## src/rtl/sw_line_pkg.sv

```systemverilog
// Shared types and default constants for the single-wire line receiver.
package sw_line_pkg;

    localparam int CLKS_PER_BIT_DEF = 16;
    localparam int DATA_BITS_DEF    = 8;

    typedef enum logic [2:0] {
        IDLE,
        START,
        DATA,
        STOP,
        WAIT_IDLE
    } state_t;

endpackage

```

## src/rtl/line_sync.sv

```systemverilog
// Two-flop synchronizer for the shared line; anything other than a driven 0 reads as 1.
module line_sync (
    input  logic clk,
    input  logic rst_n,
    input  logic line_in,
    output logic line_s
);

    logic d;
    logic meta;

    // A released (z) or unknown (x) line is treated as the pulled-up level.
    always_comb begin
        d = (line_in === 1'b0) ? 1'b0 : 1'b1;
    end

    // Synchronizer chain, resetting to the idle (high) level.
    always_ff @(posedge clk or negedge rst_n) begin
        if (!rst_n) begin
            meta   <= 1'b1;
            line_s <= 1'b1;
        end else begin
            meta   <= d;
            line_s <= meta;
        end
    end

endmodule

```

## src/rtl/sw_line_receiver.sv

```systemverilog
// Single-wire serial line receiver: start/data/stop framing, valid/ready output stage.
module sw_line_receiver
    import sw_line_pkg::*;
#(
    parameter int CLKS_PER_BIT = CLKS_PER_BIT_DEF,
    parameter int DATA_BITS    = DATA_BITS_DEF
) (
    input  logic                 clk,
    input  logic                 rst_n,
    input  logic                 line_in,
    output logic [DATA_BITS-1:0] rx_data,
    output logic                 rx_valid,
    input  logic                 rx_ready,
    output logic                 frame_err,
    output logic                 overrun,
    output logic                 busy
);

    localparam int CW = $clog2(CLKS_PER_BIT);
    localparam int BW = $clog2(DATA_BITS);
    localparam logic [CW-1:0] HALF_M1  = CW'(CLKS_PER_BIT / 2 - 1);
    localparam logic [CW-1:0] FULL_M1  = CW'(CLKS_PER_BIT - 1);
    localparam logic [BW-1:0] BIT_LAST = BW'(DATA_BITS - 1);

    state_t               state;
    logic [CW-1:0]        cnt;
    logic [BW-1:0]        bit_idx;
    logic [DATA_BITS-1:0] shreg;
    logic                 line_s;
    logic                 sample_pt;
    logic                 frame_ok;

    line_sync u_sync (
        .clk     (clk),
        .rst_n   (rst_n),
        .line_in (line_in),
        .line_s  (line_s)
    );

    // Mid-bit sample strobe and good-stop-bit detection.
    always_comb begin
        sample_pt = (cnt == FULL_M1);
        frame_ok  = (state == STOP) && sample_pt && line_s;
    end

    // Framing FSM with bit counter, bit index, shift register and error/busy flags.
    always_ff @(posedge clk or negedge rst_n) begin
        if (!rst_n) begin
            state     <= IDLE;
            cnt       <= '0;
            bit_idx   <= '0;
            shreg     <= '0;
            frame_err <= 1'b0;
            busy      <= 1'b0;
        end else begin
            frame_err <= 1'b0;
            case (state)
                IDLE: begin
                    if (!line_s) begin
                        state <= START;
                        cnt   <= '0;
                        busy  <= 1'b1;
                    end
                end
                START: begin
                    if (cnt == HALF_M1) begin
                        cnt <= '0;
                        if (!line_s) begin
                            state   <= DATA;
                            bit_idx <= '0;
                        end else begin
                            state <= IDLE;
                            busy  <= 1'b0;
                        end
                    end else begin
                        cnt <= cnt + CW'(1);
                    end
                end
                DATA: begin
                    if (sample_pt) begin
                        cnt   <= '0;
                        shreg <= {line_s, shreg[DATA_BITS-1:1]};
                        if (bit_idx == BIT_LAST) begin
                            state <= STOP;
                        end else begin
                            bit_idx <= bit_idx + BW'(1);
                        end
                    end else begin
                        cnt <= cnt + CW'(1);
                    end
                end
                STOP: begin
                    if (sample_pt) begin
                        cnt <= '0;
                        if (line_s) begin
                            state <= IDLE;
                            busy  <= 1'b0;
                        end else begin
                            frame_err <= 1'b1;
                            state     <= WAIT_IDLE;
                        end
                    end else begin
                        cnt <= cnt + CW'(1);
                    end
                end
                WAIT_IDLE: begin
                    if (line_s) begin
                        state <= IDLE;
                        busy  <= 1'b0;
                    end
                end
                default: begin
                    state <= IDLE;
                    busy  <= 1'b0;
                end
            endcase
        end
    end

    // Output stage: a completed frame loads unless the held byte is still unconsumed.
    always_ff @(posedge clk or negedge rst_n) begin
        if (!rst_n) begin
            rx_data  <= '0;
            rx_valid <= 1'b0;
            overrun  <= 1'b0;
        end else begin
            overrun <= 1'b0;
            if (frame_ok) begin
                if (!rx_valid || rx_ready) begin
                    rx_data  <= shreg;
                    rx_valid <= 1'b1;
                end else begin
                    overrun <= 1'b1;
                end
            end else if (rx_valid && rx_ready) begin
                rx_valid <= 1'b0;
            end
        end
    end

endmodule
```

## config.mk

```make
export PLATFORM = asap7
export DESIGN_NAME = sw_line_receiver
export DESIGN_NICKNAME = d
export VERILOG_FILES = /design/src/rtl/sw_line_pkg.sv /design/src/rtl/line_sync.sv /design/src/rtl/sw_line_receiver.sv
export SDC_FILE = /design/constraint.sdc
export NUM_CORES = 1
export LEC_CHECK = 0
export BUFFER_PORTS_ARGS = -buffer_cell BUFx2_ASAP7_75t_R
export CAP_MARGIN = 0
export CORE_ASPECT_RATIO = 1.4
export CORE_MARGIN = 1.2
export CORE_UTILIZATION = 60
export CORNER = WC
export CTS_BUF_LIST = BUFx2_ASAP7_75t_R
export DETAILED_ROUTE_END_ITERATION = 7
export PLACE_DENSITY_LB_ADDON = 0.15
export SLEW_MARGIN = 20
export SYNTH_ARGS = -nofsm -noshare
export SYNTH_HDL_FRONTEND = slang
export SYNTH_HIERARCHICAL = 1
export SYNTH_MINIMUM_KEEP_SIZE = 0
export SYNTH_SLANG_ARGS = --single-unit
```

## constraint.sdc

```tcl
# times in ps, capacitances in fF
create_clock -name clk -period 680 [get_ports clk]
set_input_delay 136 -clock clk [delete_from_list [all_inputs] [get_ports clk]]
set_output_delay 136 -clock clk [all_outputs]
set_load 2 [all_outputs]
```

==> qor.csv, run 1 <==
stage;metric;value;unit
layout;instances_no_fill;270;
power;power;172.6;uW
outcome;status;complete, no violations;
timing;rsz0062_at_grt;false;
timing;tightestPinTransition;213.9;ps
global_routing;grt_max_degree;33;
yosys;synthDistinctLibCells;32;
floorplan;fp.coreArea;38.97;um^2
routing;drcViolationCount;0;
layout;diodes;0;
routing;totalWireLength;412;um
layout;areaGrowthSynthToFinish;14.94;%
job;maxCapViolations;0;
clock_tree;worst_setup_hold_path_clk_slew;47;ps
timing;report.final.slew_viol_count;0;
critical_path;arrival;522;ps
yosys;async_reset_ff_frac;1.000;
clock_tree;clk_latency;76;ps
yosys;yosys.cell_count.top_type;DFFASRHQNx1;
clock_tree;cts_setup_buffers;0;
clock_tree;hold_buffers;0;
yosys;synth_ff_type;DFFASRHQNx1;
clock_tree;cts.htree.levels;2;
critical_path;critPathKind;reg2reg;
yosys;syn-cell-area;24.79;um^2
timing;finalHoldViolations;0;
yosys;ys_ff_latch;32;
routing;vias;1660;
critical_path;critPathLaunchType;flop;
global_routing;grt_pass1_wl;715;um
critical_path;required;729;ps
floorplan;die_width;7.832;um
timing;setup_ws;207.7;ps
global_routing;track_usage;0.07060;
floorplan;die_y;10.01;um
min_path;hold_path_class;in2reg;
power;power_density;6059;nW/um^2
timing;maxSlewHeadroom;0.3317;
yosys;synth-seq-area-share;0.4894;
routing;vias_per_cell;6.148;
yosys;yosysWarnings;33;
floorplan;io_pins;16;
critical_path;cp_max_fo;15;
yosys;netlist.area_leader.share;0.4894;
critical_path;end_kind;flop;
global_routing;grt_pass1_vias;1646;
clock_tree;cts_tree;done;
routing;routedWlPerCell;1.526;um
layout;drive_above_1_share;0.2407;
placement;portBuffers;15;
yosys;synth_area_leader_cell;DFFASRHQNx1;
routing;ant_nets;0;
timing;finClkSkew;7.464;ps
floorplan;initial_utilization;0.6360;
yosys;synth_common_cells;DFFASRHQNx1, INVx1, AND3x1, NAND2x1, OA21x2;
global_routing;grt_overflow_total;0;
power;leakage;252.1;nW
timing;fmax;2117;MHz
timing;layout_worst_path_cycle_share;0.6945;
routing;dr.pass1.iters;2;
routing;drt_first_iter_violations;21;
timing;tns;0;ps
power;irDropWorstVdd;2632;uV
clock_tree;cts.sinks;32;
clock_tree;root_buffer;BUFx2;
placement;dp_cells;262;
placement;place_congestion;0.4908;
placement;dpl.hpwl;305.5;um
timing;setup_viol;0;
clock_tree;cts_buffer_depth;2;
yosys;syn_avg_cell_area;0.1458;um^2
floorplan;dieArea;78.36;um^2
timing;period_needed;472.3;ps
floorplan;num_rows;27;
yosys;synth_area_leaders;DFFASRHQNx1, OA21x2, AND3x1, NAND2x1, AO21x1;
layout;fill_cells;219;
placement;dp_worst_setup_slack;220.1;ps
yosys;netlist_instances;170;
layout;nets;219;
clock_tree;cts_resized;0;
clock_tree;numCtsBuffers;5;
worst max-delay path, cell delays in order, from the launching register on:
cell	delay, ps
DFFASRHQNx1	161
INVx1	76
OR5x2	99
NOR2x2	56
OA21x2	51
cell type report:
cell class	instances	area (um^2)	area share
Clock buffer	5	0.3645	0.01279
Clock inverter	3	0.1750	0.006141
Inverter	24	1.108	0.03889
Multi-Input combinational cell	105	10.64	0.3736
Sequential cell	32	12.13	0.4258
Tap cell	54	1.575	0.05527
Tie cell	32	1.400	0.04913
Timing Repair Buffer	15	1.094	0.03838
layout by cell type (no fill, tap or decap), types with 2 or more instances in the layout:
master	n
BUFx2	20
INVx3	2
NAND3x1	2
OR2x2	2
DFFASRHQNx1	32
TIEHIx1	32
INVx1	22
OAI22x1	2
AO22x1	2
OR3x1	7
OAI21x1	3
OA21x2	15
AOI21x1	7
NOR2x1	4
NAND2x1	15
AND3x1	16
AND4x1	2
INVx2	3
AND2x2	6
AO21x1	12
registers in the layout, indices dropped and copies added, names as in the netlist:
signal / count
frame_err: 1
rx_valid: 1
overrun: 1
rx_data: 8
shreg: 8
busy: 1
cnt: 4
state: 3
u_sync/meta: 1
bit_idx: 3
u_sync/line_s: 1
per-layer routing:
metal  vias up  part of all wire  GRT usage  routed length [um]
M3         126              0.58     0.1614                 239
M1         629                 -          -                   -
M2         888              0.30     0.1349                 124
M6           0                 0          0                   0
M4          17             0.090    0.02223                  37
M5           0             0.029    0.02017                  12
M7           -                 0          0                   0
kinds of logic (layout without fill, tap and decap cells):
group | Yosys count | in the layout | share of synthesized area
AND/OR/NAND/NOR | 60 | 60 | 0.2288
AO/OA/AOI/OAI | 45 | 45 | 0.2006
flip-flops | 32 | 32 | 0.4894
buffers and inverters | 31 | 47 | 0.07765
other | 2 | 32 | 0.003529
final timing paths:
check,start,end,slack [ps],cells past startpoint
min,line_in,u_sync/meta,55,1
max in group asynchronous,rst_n,u_sync/line_s,486,1
min reg2reg,u_sync/meta,u_sync/line_s,75,1
max reg2reg,state[2],rx_data[6],208,4
min in group asynchronous,rst_n,overrun,92,1
max,state[2],rx_data[6],208,4
where the power goes:
group / switching [mW] / total, mW / leakage [nW] / internal [mW]
clock: 0.0146 / 0.0214 / 6.84 / 0.00679
sequential: 0.0177 / 0.0781 / 71.8 / 0.0604
combinational: 0.0374 / 0.0731 / 173 / 0.0355
total: 0.0697 / 0.173 / 252 / 0.103
metrics by stage:
stage,instance area (um^2),util,hold WS [ps]
floorplan,26.10,-,74.25
finish,28.49,0.7310,55.12
CTS,28.49,0.7310,54.10
global route,28.49,0.7310,47.85
detailed placement,27.95,0.7172,75.75
global placement,27.95,0.7172,74.42
(Power assumes the default switching activity.)
==> run 2, diff against run 1 <==
clock period = 475 ps   (was 680 ps; I/O delays follow)
==> run 2 against run 1 <==
  * Sequential cell count did not move
  * Clock skew fell by 1.6 ps
  * Cell count rose by 3.3%
  * First-iteration DRC count fell by 52%
  * Non-clock buffer count rose by 10
  * Critical endpoint is now rx_data[1]
  * Largest cell class unchanged
  * Core utilization rose by 1.8 points
  * Critical path type unchanged
==> qor.csv, run 2 (synthesis results as in run 1) <==
stage;metric;value;unit;change
global_routing;grt_pass1_wl;707;um;-1.1%
floorplan;io_pins;16;;unchanged
timing;layout_worst_path_cycle_share;0.8834;;+0.1889
outcome;status;complete, no violations;;
timing;tns;0;ps;unchanged
timing;setup_ws;55.40;ps;-152.3 ps
placement;dp_worst_setup_slack;62.35;ps;-157.7 ps
power;power_density;8652;nW/um^2;+43%
power;power.share.sequential;0.403;;-0.049
critical_path;arrival;467;ps;-55 ps
global_routing;grt_max_degree;33;;unchanged
routing;ant_nets;0;;unchanged
critical_path;cp_max_fo;15;;unchanged
power;leakage;264.5;nW;+4.9%
global_routing;grt_pass1_vias;1647;;+0.061%
placement;dpl.hpwl;325.2;um;+6.4%
job;maxCapViolations;0;;unchanged
layout;areaGrowthSynthToFinish;17.71;%;
clock_tree;hold_buffers;0;;unchanged
clock_tree;cts_setup_buffers;0;;unchanged
layout;top_regs;rx_data: 8 flops, shreg: 8 flops, cnt: 4 flops;;
timing;setup_viol;0;;unchanged
timing;finClkSkew;5.857;ps;-1.607 ps
timing;tightestPinTransition;212.2;ps;-1.643 ps
clock_tree;numCtsBuffers;5;;unchanged
power;power_frac_comb;0.479;;+0.055
critical_path;r2r_end;rx_data[1];;
layout;fin_area;29.17;um^2;+2.4%
power;intPower;152.6;uW;+49%
timing;rsz0062_at_grt;false;;
power;power_switching;99.55;uW;+43%
placement;portBuffers;15;;unchanged
global_routing;track_usage;0.07021;;-0.0003917
power;irDropWorstVdd;3903;uV;+48%
min_path;worstHoldStart;line_in;;
layout;diodes;0;;unchanged
clock_tree;cts.htree.levels;2;;unchanged
placement;place_congestion;0.5215;;+6.3%
layout;nets;229;;+4.6%
global_routing;grt_overflow_total;0;;unchanged
routing;dr.pass1.iters;4;;+2
floorplan;fp.coreArea;38.97;um^2;unchanged
timing;maxSlewHeadroom;0.3368;;+0.005136
critical_path;end_kind;flop;;
min_path;holdPathEnd;u_sync/meta;;
critical_path;reg2reg_slack;55;ps;-152 ps
routing;totalWireLength;418;um;+1.5%
routing;dr_wl_m3;241;um;+0.84%
floorplan;initial_utilization;0.6360;;unchanged
routing;vias_per_cell;6.090;;-0.95%
min_path;holdPathStages;1;;unchanged
floorplan;die_y;10.01;um;unchanged
clock_tree;clk_latency;74;ps;-2 ps
routing;vias;1699;;+2.3%
clock_tree;cts_buffer_depth;2;;unchanged
layout;fill_cells;215;;-1.8%
routing;wl_m2;136;um;+9.7%
critical_path;required;522;ps;-207 ps
clock_tree;cts_tree;done;;
floorplan;die_width;7.832;um;unchanged
routing;routedWlPerCell;1.498;um;-1.8%
routing;drt_first_iter_violations;10;;-52%
routing;wl_m4;26;um;-30%
critical_path;r2r_start;cnt[1];;
floorplan;dieArea;78.36;um^2;unchanged
clock_tree;worst_setup_hold_path_clk_slew;42;ps;-5 ps
placement;place_area;28.68;um^2;+2.6%
clock_tree;cts_resized;0;;unchanged
clock_tree;root_buffer;BUFx2;;
timing;report.final.slew_viol_count;0;;unchanged
timing;period_needed;419.6;ps;-52.66 ps
power;power_frac_clock;0.118;;-0.006
timing;hold_ws;14.89;ps;-40.23 ps
layout;drive_above_1_share;0.2711;;+0.03037
power;switching_share;0.3944;;-0.009212
clock_tree;cts.sinks;32;;unchanged
timing;finalHoldViolations;0;;unchanged
floorplan;num_rows;27;;unchanged
critical_path;critPathKind;reg2reg;;
critical_path;rr_worst_depth;4;;unchanged
timing;fmax;2383;MHz;+13%
routing;drcViolationCount;0;;unchanged
min_path;hold_path_class;in2reg;;
critical_path;critPathLaunchType;flop;;
layout;final_cell_mix;DFFASRHQNx1, TIEHIx1, BUFx2, INVx1, AND3x1;;
==> run 2: final cells by class <==
type | instances | area [um^2] | area share
clock buffers | 6 | 0.4374 | 0.01499
clock inverters | 1 | 0.05832 | 0.001999
inverters | 24 | 1.108 | 0.03798
multi-input cells | 105 | 10.64 | 0.3648
flip-flops and latches | 32 | 12.13 | 0.4158
well taps | 54 | 1.575 | 0.05397
tie cells | 32 | 1.400 | 0.04798
repair buffers | 25 | 1.823 | 0.06247
==> run 2: metrics by stage <==
step,cells,power (mW),util
global route,279,0.2623,0.7486
global placement,272,0.2202,0.7359
CTS,279,0.2527,0.7486
floorplan,200,0.2043,-
finish,279,0.2524,0.7486
detailed placement,272,0.2238,0.7359
==> run 2: worst max path at each step <==
stage	from	to	slack [ps]	depth (start not counted)
2_1_floorplan	cnt[0]	rx_data[0]	38	6
3_3_place_gp	cnt[1]	rx_data[1]	70	4
3_5_place_dp	cnt[1]	rx_data[2]	62	4
4_1_cts	cnt[1]	rx_data[2]	55	4
5_1_grt	cnt[1]	rx_data[1]	46	4
6_report	cnt[1]	rx_data[1]	55	4
==> run 2: per-layer routing <==
metal / track usage / vias up / part of all wire
M7: 0 / - / 0
M6: 0 / 0 / 0
M5: 0.02495 / 0 / 0.033
M4: 0.01952 / 23 / 0.062
M3: 0.1610 / 86 / 0.58
M2: 0.1312 / 942 / 0.33
M1: - / 648 / -
==> run 2: critical path, cell delays in order, from the launching register on <==
cell and delay [ps]:
DFFASRHQNx1 102, OR4x2 84, OR5x2 98, NOR2x2 56, OA21x2 51
==> run 2: power by group through the flow <==
stage	Clock, mW	Combinational, mW	Sequential, mW
global route	0.0324	0.127	0.103
detailed placement	0	0.120	0.103
global placement	0	0.117	0.103
CTS	0.0301	0.121	0.102
floorplan	0	0.0981	0.106
finish	0.0297	0.121	0.102
==> run 3, diff against run 2 <==
PLACE_DENSITY = 0.9   (was unset)
PLACE_DENSITY_LB_ADDON = unset   (was 0.15)
SLEW_MARGIN = 10   (was 20)
==> run 3 against run 2 <==
  * Cell count unchanged
  * Register-to-register slack worse by 11 ps
  * Critical path type unchanged
  * Combinational power about the same
  * Global-route usage down 0.055 points
  * Clock power down 3%
  * Largest power group unchanged
  * Fmax down 2.5%
  * Routed wire length down 2.9%
  * Critical endpoint is now rx_data[6]
  * Via count down 1.5%
  * Setup slack worse by 11 ps
  * Final area about the same
  * Clock skew up 1.5 ps
  * Sequential share of layout area about the same
==> qor.csv, run 3 (synthesis results as in run 1) <==
stage;metric;value;unit;change
floorplan;fp.coreArea;38.97;um^2;unchanged
floorplan;num_rows;27;;unchanged
clock_tree;clk_latency;75;ps;about the same
clock_tree;cts.htree.levels;2;;unchanged
clock_tree;worst_setup_hold_path_clk_slew;45;ps;+3 ps
clock_tree;cts_setup_buffers;0;;unchanged
floorplan;initial_utilization;0.6360;;unchanged
timing;hold_ws;14.39;ps;-0.4966 ps
routing;drcViolationCount;0;;unchanged
routing;drt_first_iter_violations;87;;+77
outcome;status;complete, no violations;;
placement;dpl.hpwl;310.6;um;-4.5%
routing;totalWireLength;406;um;-2.9%
routing;vias;1674;;-1.5%
power;irDropWorstVdd;4191;uV;+7.4%
power;power_density;8639;nW/um^2;-0.14%
routing;dr_wl_m3;229;um;-5.0%
timing;tns;0;ps;unchanged
floorplan;die_width;7.832;um;unchanged
power;leakage;263.7;nW;-0.31%
clock_tree;numCtsBuffers;5;;unchanged
clock_tree;cts_tree;done;;
global_routing;grt_pass1_wl;698;um;-1.3%
layout;drive_above_1_share;0.2711;;unchanged
routing;vias_per_cell;6.000;;-1.5%
layout;utilization;0.7482;;about the same
timing;tightestPinTransition;215.2;ps;+3.014 ps
timing;setup_viol;0;;unchanged
placement;place_congestion;0.5207;;-0.15%
layout;nets;229;;unchanged
timing;finalHoldViolations;0;;unchanged
timing;finClkSkew;7.352;ps;+1.495 ps
routing;routedWlPerCell;1.455;um;-2.9%
critical_path;required;521;ps;about the same
critical_path;critPathLaunchType;flop;;
critical_path;end_kind;flop;;
timing;fmax;2324;MHz;-2.5%
clock_tree;cts_resized;0;;unchanged
min_path;hold_path_class;in2reg;;
job;maxCapViolations;0;;unchanged
floorplan;dieArea;78.36;um^2;unchanged
global_routing;grt_pass1_vias;1652;;+0.30%
clock_tree;root_buffer;BUFx2;;
timing;layout_worst_path_cycle_share;0.9058;;+0.02241
global_routing;grt_overflow_total;0;;unchanged
routing;wl_m4;35;um;+35%
timing;period_needed;430.2;ps;+10.65 ps
timing;rsz0062_at_grt;false;;
global_routing;track_usage;0.06966;;-0.0005515
timing;maxSlewHeadroom;0.3274;;-0.009420
floorplan;die_y;10.01;um;unchanged
placement;portBuffers;15;;unchanged
critical_path;critPathKind;reg2reg;;
layout;top_regs;rx_data: 8 flops, shreg: 8 flops, cnt: 4 flops;;
layout;diodes;0;;unchanged
routing;wl_m2;129;um;-5.1%
routing;ant_nets;0;;unchanged
routing;dr.pass1.iters;2;;-2
clock_tree;cts_buffer_depth;2;;unchanged
clock_tree;hold_buffers;0;;unchanged
global_routing;grt_max_degree;33;;unchanged
critical_path;cp_max_fo;15;;unchanged
layout;final_cell_mix;DFFASRHQNx1, TIEHIx1, BUFx2, INVx1, AND3x1;;
clock_tree;cts.sinks;32;;unchanged
floorplan;io_pins;16;;unchanged
timing;report.final.slew_viol_count;0;;unchanged
layout;areaGrowthSynthToFinish;17.65;%;about the same
critical_path;arrival;476;ps;+9 ps
==> run 3: final timing paths <==
check / cells after the start / from / to / slack, ps
worst max-delay path: 4 / state[2] / rx_data[6] / 45
worst min-delay path: 1 / line_in / u_sync/meta / 14
worst max register to register: 4 / state[2] / rx_data[6] / 45
worst min register to register: 1 / u_sync/meta / u_sync/line_s / 75
max in group asynchronous: 1 / rst_n / u_sync/meta / 322
min in group asynchronous: 1 / rst_n / rx_data[2] / 53
==> run 3: worst max-delay path, stage by stage, from the launching register on <==
cell,delay (ps)
DFFASRHQNx1,163
INVx1,39
OR5x2,89
NOR2x2,56
OA21x2,51
==> run 3: routing by layer <==
metal / part of all wire / track usage
M2: 0.32 / 0.1337
M3: 0.56 / 0.1528
M4: 0.086 / 0.02440
M5: 0.030 / 0.02548
M6: 0 / 0
M7: 0 / 0
==> run 3: through the flow <==
stage	cell area, um^2	instances	setup WS, ps	power (mW)
2_1_floorplan	26.10	200	38.13	0.2043
3_3_place_gp	28.68	272	70.32	0.2203
3_5_place_dp	28.68	272	58.28	0.2238
4_1_cts	29.16	279	48.71	0.2521
5_1_grt	29.16	279	34.92	0.2621
6_report	29.16	279	44.75	0.2519
==> run 3: where the power goes <==
part	total [mW]	internal [mW]	switching (mW)
registers	0.101	0.0864	0.0146
clock network	0.0289	0.00929	0.0196
logic	0.122	0.0564	0.0653
==> run 3: final cells by class <==
type,count,area [um^2]
fillers,180,9.812
inverters,24,1.108
flip-flops and latches,32,12.13
multi-input cells,105,10.64
tie cells,32,1.400
well taps,54,1.575
clock buffers,5,0.3645
clock inverters,2,0.1166
repair buffers,25,1.823
